Note: the PDK is modified. The flow below ran on IHP SG13G2 with a modified .lib file, in which the cells' delays, pin capacitances and power were randomly rescaled. The results are therefore not those of the original IHP SG13G2. The other PDK files (.lef, .gds, wire RC) are unchanged.

`config.mk`:
```
export PLATFORM = ihp-sg13g2
export DESIGN_NAME = ldl_bin2hot_v2
export DESIGN_NICKNAME = d
export VERILOG_FILES = /design/src/rtl/ldl_bin2hot_v2_pkg.sv /design/src/rtl/ldl_bin2hot_v2_skid_buf.sv /design/src/rtl/ldl_bin2hot_v2.sv
export SDC_FILE = /design/constraint.sdc
export NUM_CORES = 1
export LEC_CHECK = 0
export BUFFER_PORTS_ARGS = -buffer_cell sg13g2_buf_1
export CORE_UTILIZATION = 51
export DETAILED_ROUTE_END_ITERATION = 6
export GPL_TIMING_DRIVEN = 0
export LIB_FILES = /design/modified/sg13g2_stdcell_typ_1p20V_25C.lib
export PLACE_DENSITY = 0.76
export SLEW_MARGIN = 25
export SYNTH_ARGS = -nofsm -noshare
export SYNTH_HDL_FRONTEND = slang
export SYNTH_SLANG_ARGS = --single-unit
```
`constraint.sdc`:
```
create_clock -name clk -period 1.2 [get_ports clk]
set_input_delay 0.18 -clock clk [delete_from_list [all_inputs] [get_ports clk]]
set_output_delay 0.18 -clock clk [all_outputs]
set_load 0.01 [all_outputs]
```
`src/rtl/ldl_bin2hot_v2_pkg.sv`:
```
// Shared types and helpers for the flow-controlled binary-to-vector decoder.
// Holds the mode encoding and the per-bit decode rule used by ldl_bin2hot_v2.
package ldl_bin2hot_pkg;

    // Decode modes, matching the 2-bit in_mode encoding on the top-level port.
    typedef enum logic [1:0] {
        MODE_ONEHOT  = 2'd0,
        MODE_THERMO  = 2'd1,
        MODE_ONECOLD = 2'd2,
        MODE_ACCUM   = 2'd3
    } mode_e;

    // Widest index the decoder is meant to be built with.
    localparam int MAX_BIN_WIDTH = 8;

    // Value of output bit idx for index x. An out-of-range x never equals
    // and always exceeds every legal idx. That gives 0 for one-hot, all ones
    // for thermometer and one-cold, and an unchanged accumulator, with no
    // special-case logic.
    function automatic logic decode_bit(
        input mode_e       mode,
        input logic [31:0] idx,
        input logic [31:0] x,
        input logic        acc_bit
    );
        logic bit_val;
        case (mode)
            MODE_ONEHOT:  bit_val = (idx == x);
            MODE_THERMO:  bit_val = (idx <= x);
            MODE_ONECOLD: bit_val = (idx != x);
            MODE_ACCUM:   bit_val = acc_bit | (idx == x);
            default:      bit_val = 1'b0;
        endcase
        return bit_val;
    endfunction

endpackage

```
`src/rtl/ldl_bin2hot_v2_skid_buf.sv`:
```
// Generic 2-entry valid/ready skid register.
// The main entry drives the downstream side. The skid entry catches the one
// beat that was accepted in the same cycle the downstream stalled. up_ready
// comes straight from a flop, so upstream sees no combinational path from
// dn_ready.
module ldl_skid_buf #(
    parameter int DATA_WIDTH = 8
) (
    input  logic                  clk,
    input  logic                  rst_n,
    input  logic                  up_valid,
    output logic                  up_ready,
    input  logic [DATA_WIDTH-1:0] up_data,
    output logic                  dn_valid,
    input  logic                  dn_ready,
    output logic [DATA_WIDTH-1:0] dn_data
);

    logic                  main_valid_q;
    logic [DATA_WIDTH-1:0] main_data_q;
    logic                  skid_valid_q;
    logic [DATA_WIDTH-1:0] skid_data_q;
    logic                  up_fire;

    assign up_ready = ~skid_valid_q;
    assign up_fire  = up_valid & up_ready;
    assign dn_valid = main_valid_q;
    assign dn_data  = main_data_q;

    // When the main entry is free or draining, refill it from the skid entry
    // first (to keep order), otherwise from upstream. When it is stalled, park
    // the incoming beat in the skid entry.
    always_ff @(posedge clk) begin
        if (!rst_n) begin
            main_valid_q <= 1'b0;
            main_data_q  <= '0;
            skid_valid_q <= 1'b0;
            skid_data_q  <= '0;
        end else if (!main_valid_q || dn_ready) begin
            if (skid_valid_q) begin
                main_data_q  <= skid_data_q;
                main_valid_q <= 1'b1;
                skid_valid_q <= 1'b0;
            end else if (up_fire) begin
                main_data_q  <= up_data;
                main_valid_q <= 1'b1;
            end else begin
                main_valid_q <= 1'b0;
            end
        end else if (up_fire) begin
            skid_data_q  <= up_data;
            skid_valid_q <= 1'b1;
        end
    end

endmodule

```
`src/rtl/ldl_bin2hot_v2.sv`:
```
// Registered, valid/ready binary-to-vector decoder.
// Modes are one-hot, thermometer, one-cold and sticky accumulate.
// out_err flags an index that does not fit in OUT_WIDTH.
// Build option LDL_BIN2HOT_V2_SKID_EN adds a 2-entry skid buffer in front of
// the output, so in_ready is registered. Without it there is a single output
// register, and in_ready depends combinationally on out_ready.
module ldl_bin2hot_v2
    import ldl_bin2hot_pkg::*;
#(
    parameter int BIN_WIDTH = 4,
    parameter int OUT_WIDTH = 1 << BIN_WIDTH
) (
    input  logic                 clk,
    input  logic                 rst_n,
    input  logic                 in_valid,
    output logic                 in_ready,
    input  logic [BIN_WIDTH-1:0] in_x,
    input  logic [1:0]           in_mode,
    input  logic                 acc_clr,
    output logic                 out_valid,
    input  logic                 out_ready,
    output logic [OUT_WIDTH-1:0] out_y,
    output logic                 out_err,
    output logic [OUT_WIDTH-1:0] acc_y
);

    mode_e                mode_in;
    logic [31:0]          x_ext;
    logic                 in_fire;
    logic [OUT_WIDTH-1:0] acc_q;
    logic [OUT_WIDTH-1:0] acc_base;
    logic [OUT_WIDTH-1:0] dec_y;
    logic                 dec_err;

    assign mode_in = mode_e'(in_mode);
    assign x_ext   = 32'(in_x);
    assign in_fire = in_valid & in_ready;
    assign acc_y   = acc_q;

    // Decode the incoming index. A same-cycle acc_clr wipes the accumulator
    // before the new bit is OR-ed in, so clear-then-set needs no extra state.
    always_comb begin
        acc_base = acc_clr ? '0 : acc_q;
        dec_y    = '0;
        for (int i = 0; i < OUT_WIDTH; i++) begin
            dec_y[i] = decode_bit(mode_in, i, x_ext, acc_base[i]);
        end
        dec_err = (x_ext >= 32'(OUT_WIDTH));
    end

    // The accumulator changes only on an accepted accumulate beat or on a
    // clear. An accepted beat already carries the clear through acc_base.
    always_ff @(posedge clk) begin
        if (!rst_n) begin
            acc_q <= '0;
        end else if (in_fire && (mode_in == MODE_ACCUM)) begin
            acc_q <= dec_y;
        end else if (acc_clr) begin
            acc_q <= '0;
        end
    end

`ifdef LDL_BIN2HOT_V2_SKID_EN

    logic                 skid_up_ready;
    logic [OUT_WIDTH:0]   skid_dn_data;

    ldl_skid_buf #(
        .DATA_WIDTH (OUT_WIDTH + 1)
    ) u_skid_buf (
        .clk      (clk),
        .rst_n    (rst_n),
        .up_valid (in_valid),
        .up_ready (skid_up_ready),
        .up_data  ({dec_err, dec_y}),
        .dn_valid (out_valid),
        .dn_ready (out_ready),
        .dn_data  (skid_dn_data)
    );

    assign in_ready = rst_n & skid_up_ready;
    assign out_err  = skid_dn_data[OUT_WIDTH];
    assign out_y    = skid_dn_data[OUT_WIDTH-1:0];

`else

    logic                 out_valid_q;
    logic [OUT_WIDTH-1:0] out_y_q;
    logic                 out_err_q;

    assign in_ready  = rst_n & (~out_valid_q | out_ready);
    assign out_valid = out_valid_q;
    assign out_y     = out_y_q;
    assign out_err   = out_err_q;

    // Single output register: load on accept, otherwise drop valid once the
    // held beat has been taken, and keep the payload stable while stalled.
    always_ff @(posedge clk) begin
        if (!rst_n) begin
            out_valid_q <= 1'b0;
            out_y_q     <= '0;
            out_err_q   <= 1'b0;
        end else if (in_fire) begin
            out_valid_q <= 1'b1;
            out_y_q     <= dec_y;
            out_err_q   <= dec_err;
        end else if (out_ready) begin
            out_valid_q <= 1'b0;
        end
    end

`endif

endmodule
```
`ihp-sg13g2_excerpts/config.mk`:
```
# Excerpt of ihp-sg13g2/config.mk
# A value set with ?= is a default, which the design's own settings replace.
export DONT_USE_CELLS += \
sg13g2_lgcp_1 \
sg13g2_sighold \
sg13g2_slgcp_1 \
sg13g2_dfrbp_2
export MIN_ROUTING_LAYER    ?= Metal2
export MAX_ROUTING_LAYER    ?= Metal5
```
`ihp-sg13g2_excerpts/tech.lef`:
```
# Excerpt of ihp-sg13g2/lef/sg13g2_tech.lef
LAYER Metal2
  TYPE ROUTING ;
  DIRECTION VERTICAL ;
  PITCH 0.48 ;
  WIDTH 0.20 ;
END Metal2
LAYER Metal3
  TYPE ROUTING ;
  DIRECTION HORIZONTAL ;
  PITCH 0.42 ;
  WIDTH 0.20 ;
END Metal3
LAYER Metal4
  TYPE ROUTING ;
  DIRECTION VERTICAL ;
  PITCH 0.48 ;
  WIDTH 0.20 ;
END Metal4
LAYER Metal5
  TYPE ROUTING ;
  DIRECTION HORIZONTAL ;
  PITCH 0.42 ;
  WIDTH 0.20 ;
END Metal5
# Excerpt of ihp-sg13g2/lef/sg13g2_stdcell.lef
SITE CoreSite
  CLASS CORE ;
  SIZE 0.48 BY 3.78 ;
END CoreSite
```
`ihp-sg13g2_excerpts/setRC.tcl`:
```
# Excerpt of ihp-sg13g2/setRC.tcl
# kohm/um and pF/um, for estimates until the routed wires are extracted.
set_layer_rc -layer Metal2 -resistance 2.53519E-03 -capacitance 1.69121E-04
set_layer_rc -layer Metal3 -resistance 1.54329E-03 -capacitance 1.82832E-04
set_layer_rc -layer Metal4 -resistance 6.31424E-04 -capacitance 1.66454E-04
set_layer_rc -layer Metal5 -resistance 6.84051E-04 -capacitance 8.57431E-05
set_wire_rc -signal -resistance 2.07259E-03 -capacitance 1.73072E-04
set_wire_rc -clock -resistance 2.48603E-03 -capacitance 1.44812E-04
```
`ihp-sg13g2_excerpts/modified/cells.lib`:
```
/* modified .lib (not the original values) */
/* Excerpt of the modified library that the flow read. It holds, for a selection of cell families,
   the type with the most total area after synthesis. Some cells of the worst setup path after
   synthesis are included. Some of that path's arcs have their delay table, with only the index
   points near the path's slews and loads. The other tables are samples, cut to their first index
   points. Everything else is left out. */
/* /design/modified/sg13g2_stdcell_typ_1p20V_25C.lib (modified) */
library (sg13g2_stdcell_typ_1p20V_25C) {
  delay_model : table_lookup;
  capacitive_load_unit (1,pf);
  leakage_power_unit : "1pW";
  time_unit : "1ns";
  voltage_unit : "1V";
  nom_voltage : 1.2;
  power_lut_template (POWER_7x7ds1) {
    variable_1 : input_transition_time;
    variable_2 : total_output_net_capacitance;
  }
  lu_table_template (TIMING_DELAY_7x7ds1) {
    variable_1 : input_net_transition;
    variable_2 : total_output_net_capacitance;
  }
  power_lut_template (passive_POWER_7x1ds1) {
    variable_1 : input_transition_time;
  }
  cell (sg13g2_a21oi_1) {
    area : 9.072;
    cell_leakage_power : 54.949;
    pin (Y) {
      direction : "output";
      function : "!((A1*A2)+B1)";
      internal_power () {
        related_pin : "B1";
        rise_power (POWER_7x7ds1) {
          index_1 ("0.0186, 0.0966");
          index_2 ("0.001, 0.0234, 0.039");
          values ( \
            "0.00260164, 0.00312072, 0.00307284", \
            "0.00253268, 0.00283201, 0.00288773" \
          );
        }
      }
    }
    pin (A1) {
      direction : "input";
      capacitance : 0.00280295;
    }
    pin (A2) {
      direction : "input";
      capacitance : 0.00283603;
    }
    pin (B1) {
      direction : "input";
      capacitance : 0.00267681;
    }
  }
  cell (sg13g2_a21oi_2) {
    area : 14.5152;
    pin (Y) {
      direction : "output";
      function : "!((A1*A2)+B1)";
      timing () {
        related_pin : "A2";
        timing_sense : negative_unate;
        timing_type : combinational;
        cell_rise (TIMING_DELAY_7x7ds1) {
          index_1 ("0.0186, 0.0966");
          index_2 ("0.001, 0.0468");
          values ( \
            "0.0821026, 0.299014", \
            "0.126463, 0.352358" \
          );
        }
      }
    }
    pin (A1) {
      direction : "input";
      capacitance : 0.00540613;
    }
    pin (A2) {
      direction : "input";
      capacitance : 0.00565466;
    }
    pin (B1) {
      direction : "input";
      capacitance : 0.0052453;
    }
  }
  cell (sg13g2_and2_1) {
    area : 9.072;
    cell_leakage_power : 107.336;
    pin (X) {
      direction : "output";
      function : "(A*B)";
      timing () {
        related_pin : "A";
        timing_sense : positive_unate;
        timing_type : combinational;
        cell_rise (TIMING_DELAY_7x7ds1) {
          index_1 ("0.0186, 0.0966, 0.174");
          index_2 ("0.001, 0.0234");
          values ( \
            "0.0948054, 0.193167", \
            "0.140837, 0.24059", \
            "0.171044, 0.271979" \
          );
        }
      }
    }
    pin (A) {
      direction : "input";
      capacitance : 0.00231373;
    }
    pin (B) {
      direction : "input";
      capacitance : 0.00230787;
    }
  }
  cell (sg13g2_buf_2) {
    area : 9.072;
    cell_leakage_power : 145.236;
    pin (X) {
      direction : "output";
      function : "A";
      timing () {
        related_pin : "A";
        timing_sense : positive_unate;
        timing_type : combinational;
        cell_fall (TIMING_DELAY_7x7ds1) {
          index_1 ("0.0186, 0.0966, 0.174");
          index_2 ("0.001, 0.0468");
          values ( \
            "0.0750887, 0.150759", \
            "0.119714, 0.196983", \
            "0.149054, 0.228666" \
          );
        }
      }
    }
    pin (A) {
      direction : "input";
      capacitance : 0.00259307;
    }
  }
  cell (sg13g2_buf_8) {
    area : 23.5872;
    pin (X) {
      direction : "output";
      function : "A";
      timing () {
        related_pin : "A";
        timing_sense : positive_unate;
        timing_type : combinational;
        cell_rise (TIMING_DELAY_7x7ds1) {
          index_1 ("0.174, 0.3294");
          index_2 ("0.001, 0.1872, 0.312");
          values ( \
            "0.145479, 0.238935, 0.292592", \
            "0.189228, 0.288173, 0.341396" \
          );
        }
      }
    }
    pin (A) {
      direction : "input";
      capacitance : 0.00848012;
    }
  }
  cell (sg13g2_dfrbpq_1) {
    area : 48.9888;
    cell_leakage_power : 275.679;
    pin (Q) {
      direction : "output";
      function : "IQ";
      timing () {
        related_pin : "CLK";
        timing_sense : non_unate;
        timing_type : rising_edge;
        cell_rise (TIMING_DELAY_7x7ds1) {
          index_1 ("0.0186, 0.0966");
          index_2 ("0.001, 0.0234");
          values ( \
            "0.171943, 0.243712", \
            "0.213271, 0.285672" \
          );
        }
      }
    }
    pin (CLK) {
      direction : "input";
      capacitance : 0.00282507;
      internal_power () {
        rise_power (passive_POWER_7x1ds1) {
          index_1 ("0.0186, 0.0966, 0.174");
          values ( \
            "0.0162388, 0.0156709, 0.0157097" \
          );
        }
      }
    }
    pin (D) {
      direction : "input";
      capacitance : 0.00144801;
    }
    pin (RESET_B) {
      direction : "input";
      capacitance : 0.00518839;
    }
    ff (IQ,IQN) {
      clear : "RESET_B'";
      clocked_on : "CLK";
      next_state : "D";
    }
  }
  cell (sg13g2_inv_1) {
    area : 5.4432;
    cell_leakage_power : 40.322;
    pin (Y) {
      direction : "output";
      function : "!(A)";
      timing () {
        related_pin : "A";
        timing_sense : negative_unate;
        timing_type : combinational;
        cell_rise (TIMING_DELAY_7x7ds1) {
          index_1 ("0.0186, 0.0966");
          index_2 ("0.001, 0.0234, 0.039");
          values ( \
            "0.0172743, 0.0713134, 0.107635", \
            "0.0334601, 0.106998, 0.144767" \
          );
        }
      }
    }
    pin (A) {
      direction : "input";
      capacitance : 0.0030395;
    }
  }
  cell (sg13g2_mux2_1) {
    area : 18.144;
    cell_leakage_power : 145.34;
    pin (X) {
      direction : "output";
      function : "(!S*A0)+(S*A1)";
      timing () {
        related_pin : "A0";
        timing_sense : positive_unate;
        timing_type : combinational;
        cell_rise (TIMING_DELAY_7x7ds1) {
          index_1 ("0.0186, 0.0966, 0.174");
          index_2 ("0.001, 0.0234");
          values ( \
            "0.0948702, 0.179673", \
            "0.137516, 0.222718", \
            "0.166536, 0.252811" \
          );
        }
      }
    }
    pin (A0) {
      direction : "input";
      capacitance : 0.00225225;
    }
    pin (A1) {
      direction : "input";
      capacitance : 0.00233653;
    }
    pin (S) {
      direction : "input";
      capacitance : 0.00409075;
    }
  }
  cell (sg13g2_nand2_2) {
    area : 10.8864;
    pin (Y) {
      direction : "output";
      function : "!(A*B)";
      timing () {
        related_pin : "A";
        timing_sense : negative_unate;
        timing_type : combinational;
        cell_fall (TIMING_DELAY_7x7ds1) {
          index_1 ("0.0186, 0.0966, 0.174");
          index_2 ("0.001, 0.0468");
          values ( \
            "0.0369195, 0.170888", \
            "0.0647234, 0.225947", \
            "0.080411, 0.273771" \
          );
        }
      }
    }
    pin (A) {
      direction : "input";
      capacitance : 0.00441738;
    }
    pin (B) {
      direction : "input";
      capacitance : 0.00451337;
    }
  }
  cell (sg13g2_nand3_1) {
    area : 9.072;
    cell_leakage_power : 34.8739;
    pin (Y) {
      direction : "output";
      function : "!(A*B*C)";
      timing () {
        related_pin : "C";
        timing_sense : negative_unate;
        timing_type : combinational;
        cell_fall (TIMING_DELAY_7x7ds1) {
          index_1 ("0.0186, 0.0966");
          index_2 ("0.001, 0.0234, 0.039");
          values ( \
            "0.076011, 0.256042, 0.379639", \
            "0.110248, 0.297605, 0.421864" \
          );
        }
      }
    }
    pin (A) {
      direction : "input";
      capacitance : 0.00227502;
    }
    pin (B) {
      direction : "input";
      capacitance : 0.0023775;
    }
    pin (C) {
      direction : "input";
      capacitance : 0.00235354;
    }
  }
  cell (sg13g2_nor2_1) {
    area : 7.2576;
    cell_leakage_power : 63.0219;
    pin (Y) {
      direction : "output";
      function : "!(A+B)";
    }
    pin (A) {
      direction : "input";
      capacitance : 0.00246295;
    }
    pin (B) {
      direction : "input";
      capacitance : 0.00236444;
    }
  }
  cell (sg13g2_nor2_2) {
    area : 10.8864;
    pin (Y) {
      direction : "output";
      function : "!(A+B)";
      timing () {
        related_pin : "A";
        timing_sense : negative_unate;
        timing_type : combinational;
        cell_rise (TIMING_DELAY_7x7ds1) {
          index_1 ("0.0186, 0.0966");
          index_2 ("0.0234, 0.039, 0.0648");
          values ( \
            "0.170987, 0.244012, 0.364248", \
            "0.220406, 0.294712, 0.41563" \
          );
        }
      }
    }
    pin (A) {
      direction : "input";
      capacitance : 0.00470069;
    }
    pin (B) {
      direction : "input";
      capacitance : 0.0045395;
    }
  }
  cell (sg13g2_o21ai_1) {
    area : 9.072;
    cell_leakage_power : 106.378;
    pin (Y) {
      direction : "output";
      function : "!((A1+A2)*B1)";
      timing () {
        related_pin : "A1";
        timing_sense : negative_unate;
        timing_type : combinational;
        cell_rise (TIMING_DELAY_7x7ds1) {
          index_1 ("0.0186, 0.0966, 0.174");
          index_2 ("0.001, 0.0234");
          values ( \
            "0.062831, 0.210209", \
            "0.0896274, 0.24067", \
            "0.107051, 0.266739" \
          );
        }
      }
      internal_power () {
        related_pin : "B1";
        rise_power (POWER_7x7ds1) {
          index_1 ("0.0186, 0.0966, 0.174");
          index_2 ("0.001, 0.0234");
          values ( \
            "0.00281361, 0.00366683", \
            "0.00255881, 0.0032747", \
            "0.00280515, 0.00303438" \
          );
        }
      }
    }
    pin (A1) {
      direction : "input";
      capacitance : 0.00320297;
    }
    pin (A2) {
      direction : "input";
      capacitance : 0.00317357;
    }
    pin (B1) {
      direction : "input";
      capacitance : 0.00304915;
    }
  }
  cell (sg13g2_or2_1) {
    area : 9.072;
    cell_leakage_power : 47.1069;
    pin (X) {
      direction : "output";
      function : "(A+B)";
      timing () {
        related_pin : "A";
        timing_sense : positive_unate;
        timing_type : combinational;
        cell_rise (TIMING_DELAY_7x7ds1) {
          index_1 ("0.0186, 0.0966, 0.174");
          index_2 ("0.001, 0.0234");
          values ( \
            "0.05073, 0.110107", \
            "0.0841774, 0.144025", \
            "0.105747, 0.166378" \
          );
        }
      }
    }
    pin (A) {
      direction : "input";
      capacitance : 0.00199969;
    }
    pin (B) {
      direction : "input";
      capacitance : 0.00186067;
    }
  }
  cell (sg13g2_tiehi) {
    area : 7.2576;
    cell_leakage_power : 49.3562;
    pin (L_HI) {
      direction : "output";
      function : "1";
    }
  }
  cell (sg13g2_xnor2_1) {
    area : 14.5152;
    cell_leakage_power : 91.5405;
    pin (Y) {
      direction : "output";
      function : "!(A^B)";
      timing () {
        related_pin : "A";
        timing_sense : non_unate;
        timing_type : combinational;
        cell_rise (TIMING_DELAY_7x7ds1) {
          index_1 ("0.0186, 0.0966, 0.174");
          index_2 ("0.001, 0.0234");
          values ( \
            "0.0500444, 0.171502", \
            "0.0753828, 0.201096", \
            "0.0911234, 0.226658" \
          );
        }
      }
    }
    pin (A) {
      direction : "input";
      capacitance : 0.00640884;
    }
    pin (B) {
      direction : "input";
      capacitance : 0.00580067;
    }
  }
}
```
The following results are with the modified .lib, not the original.
## The excerpt's cells in the synthesized netlist

Cells by type:

| library cell | number | area of all instances (µm²) |
|---|---|---|
| dfrbpq_1 | 33 | 1,616.6 |
| o21ai_1 | 31 | 281.2 |
| a21oi_1 | 27 | 244.9 |
| nand3_1 | 25 | 226.8 |
| nor2_1 | 16 | 116.1 |
| buf_2 | 9 | 81.6 |
| xnor2_1 | 5 | 72.6 |
| and2_1 | 5 | 45.4 |
| a21oi_2 | 3 | 43.5 |
| mux2_1 | 2 | 36.3 |
| or2_1 | 4 | 36.3 |
| inv_1 | 6 | 32.7 |
| nand2_2 | 3 | 32.7 |
| buf_8 | 1 | 23.6 |
| nor2_2 | 2 | 21.8 |
| tiehi | 1 | 7.3 |
| other types (16) | 96 | 886.9 |
| all cells | 269 | 3,806.3 |

## Cell delays on the worst setup path before layout

Ideal clock, no wire load.

- Path kind: input port to flip-flop
- Input arrival: 0.1800 ns

Arcs:

| library cell | pins | transitions | input slew (ns) | load (pF) | cell delay (ns) |
|---|---|---|---|---|---|
| nand2b_2 | A_N to Y | rise to rise | 0.0000 | 0.0129 | 0.1014 |
| nand3_1 | C to Y | rise to fall | 0.0578 | 0.0026 | 0.1059 |
| buf_2 | A to X | fall to fall | 0.0648 | 0.0122 | 0.1203 |
| nor2_2 | A to Y | fall to rise | 0.0410 | 0.0239 | 0.1875 |
| buf_8 | A to X | rise to rise | 0.2044 | 0.0346 | 0.1711 |
| nand2_2 | A to Y | rise to fall | 0.0478 | 0.0056 | 0.0617 |
| a21oi_2 | A2 to Y | fall to rise | 0.0693 | 0.0014 | 0.1131 |

- Arrival time: 1.0410 ns
- Required time: 1.0586 ns
- Setup slack: 0.0175 ns

The following results are with the modified .lib, not the original.
==> metrics.csv <==
stage;metric;value;unit
global_route;grt_antenna_before_repair;0;
sta;finClkSkew;6.82;ps
finish;antenna_cells;0;
die;core;7150;µm²
drt;drt-initial-drc-count;205;
setup_path;critPathMaxStageDelay;210;ps
setup_path;worst-path-buf-inv;4;
finish;drive_above_1_share;0.187;
drt;postRouteAntennaNets;0;
setup_path;crit_family;buffers and inverters;
die;n_tap_cell;0;
global_route;grt_max_degree;9;
setup_path;required;1320;ps
setup_path;crit_path_cell_trace;nand2b_2, nand3_1, buf_2, buf_1, buf_8, buf_16, or4_1, a21oi_1;
drt;first_pass_iters;4;
place;place_inst;363;
drt;drc_errors;0;
run_status;violations;setup timing;
die;die_x;121;µm
yosys;avgSynthCellArea;14.2;µm²
hold_path;min_path_type;input port to flip-flop;
yosys;synth-main-ff-cell;dfrbpq_1;
yosys;synth.yosys.warnings;1;
sta;final.period_utilization;1.09;
global_route;grt_pass1_wl;14800;µm
finish;area_growth;35.9;%
clocking;cts_buffer_depth;2;
sta;tightest_slew;453;ps
drt;drt-vias-per-instance;5.87;
clocking;cts_root_buf;buf_4;
setup_path;critPathMaxFanout;8;
sta;fin_hold_ws;140;ps
sta;timing.fmax;768;MHz
place;place.gp.congestion;0.493;
yosys;yosysTopAreaCell;dfrbpq_1;
setup_path;cp-start-kind;flip-flop;
yosys;synth_top_cell_area_share;0.425;
drt;num_vias;2325;
sta;fin_ws;-102;ps
clocking;tritoncts;done;
place;portBuffers;43;
sta;slew_violations;0;
die;io_pins;46;
clocking;clk_latency;290;ps
clocking;numCtsBuffers;9;
die;dieHeight;121;µm
yosys;synth_area_leaders;dfrbpq_1, o21ai_1, a21oi_1;
drt;wl_per_cell;24.4;µm
pwr;power;3.45;mW
sta;finalSetupViolCount;26;
pwr;ir_worst_vdd;7.10;mV
setup_path;crit_type;flip-flop to flip-flop;
finish;nFillCells;335;
yosys;syn-cell-area;3810;µm²
sta;slew_headroom;0.819;
pwr;powerDensity;666;nW/µm²
place;hpwlAfterDp;7080;µm
sta;hold_viol;0;
job;drv_cap;0;
sta;rsz0062_at_grt;true;
pwr;p_leak;120;nW
die;die_area;14700;µm²
yosys;syn_inst;269;
sta;fin_crit;1300;ps
die;start_util;0.533;
sta;final.setup.tns;-1410;ps
setup_path;crit_path_end_kind;flip-flop;
clocking;cts.sinks;33;
yosys;synth_commonest_cells;dfrbpq_1, o21ai_1, a21oi_1;
die;num_rows;22;
global_route;overflow;0;
global_route;grt_use_total;0.0931;
drt;wl;9670;µm
clocking;clk_pin_slew;50;ps
place;dp_worst_setup_slack;-708;ps
sta;drv_fanout;0;
yosys;yosysMostFrequentCell;dfrbpq_1;
yosys;ys_seq_area_frac;0.425;
finish;final_cells;396;
run_status;status;finished, violations left;
setup_path;crit_slowest_cell;dfrbpq_2;
yosys;synth-seq-cells;33;
global_route;grt_pass1_vias;2297;
setup_path;cp.arrival;1420;ps
finish;fin_nets;402;
clocking;htree_levels;3;
yosys;ys_types;32;
-- cells in the final DEF, fill, tap and decap left out, types with 2 or more instances in the layout --
cell and count:
nor2b_2 5, mux2_1 2, dfrbpq_1 32, nand3_1 25
nor2b_1 7, a21oi_1 22, xnor2_1 5, or3_1 2
nand2b_1 17, nand2_1 20, o21ai_1 31, buf_16 4
nor3_1 6, buf_4 13, buf_8 7, nand2_2 6
buf_2 16, inv_1 13, or2_1 4, buf_1 69
a21o_1 7, a21oi_2 8, nor2_2 9, nor3_2 4
and2_1 5, a22oi_1 8, nor2_1 9, tiehi 33
-- flip-flops by register name, indices dropped and copies added (netlist names) --
| name | flops |
|---|---|
| out_y | 16 |
| acc_y | 16 |
| out_valid | 1 |
-- cell families (layout without fill, tap and decap cells) --
family                    count (synthesis)  after routing  synth area share
xor gates and xnor gates                  5              5            0.0191
other                                     2             34           0.00381
and+or+nand+nor                         123            123             0.284
DFF                                      33             33             0.425
buffers and inverters                    27            122            0.0591
AOI/OAI and AO/OA                        77             77             0.200
muxes                                     2              2           0.00953
-- final cells by class --
cell class | count | area, µm² | area share
tie | 34 | 247 | 0.0477
multi-input combinational | 207 | 2060 | 0.398
timing repair buffer | 81 | 822 | 0.159
buffer | 19 | 229 | 0.0442
inverter | 6 | 32.7 | 0.00631
clock buffer | 9 | 131 | 0.0252
clock inverter | 7 | 38.1 | 0.00736
sequential | 33 | 1620 | 0.313
-- through the flow --
step / utilization / instance area, µm²
after floorplan: - / 4040
after global placement: 0.609 / 4350
after detailed placement: 0.628 / 4490
after CTS: 0.691 / 4940
after global routing: 0.724 / 5170
final: 0.724 / 5170
-- layer usage --
metal / part of all wire / global-route usage / wire length [µm] / vias to the layer above
Metal5: 0 / 0 / 0 / -
Metal4: 0.094 / 0.00517 / 908 / 0
Metal3: 0.41 / 0.138 / 3930 / 136
Metal2: 0.50 / 0.242 / 4830 / 1019
Metal1: - / - / - / 1170
-- power breakdown --
group | switching (mW) | internal, mW
Sequential | 0.0119 | 2.26
Combinational | 0.200 | 0.234
Clock | 0.290 | 0.455
-- final timing paths --
kind / startpoint / endpoint / slack, ps / cells after the start
max: out_valid / acc_y[14] / -100 / 8
min: in_valid / out_valid / 140 / 3
max reg2reg: out_valid / acc_y[14] / -100 / 8
min reg2reg: out_y[4] / out_y[4] / 320 / 2
-- what timing repair did --
item,CTS,global route
setup buffers,12,7
resized for setup,36,28
pin swaps,15,14
hold buffers,0,0
hold endpoints to repair,0,0
setup endpoints to repair,32,31
-- tightest hold or removal path, cell delays in order --
cell and delay, ps:
buf_1 90, inv_1 30, a21oi_1 70
Note: power is estimated with default switching activity, not from simulation.
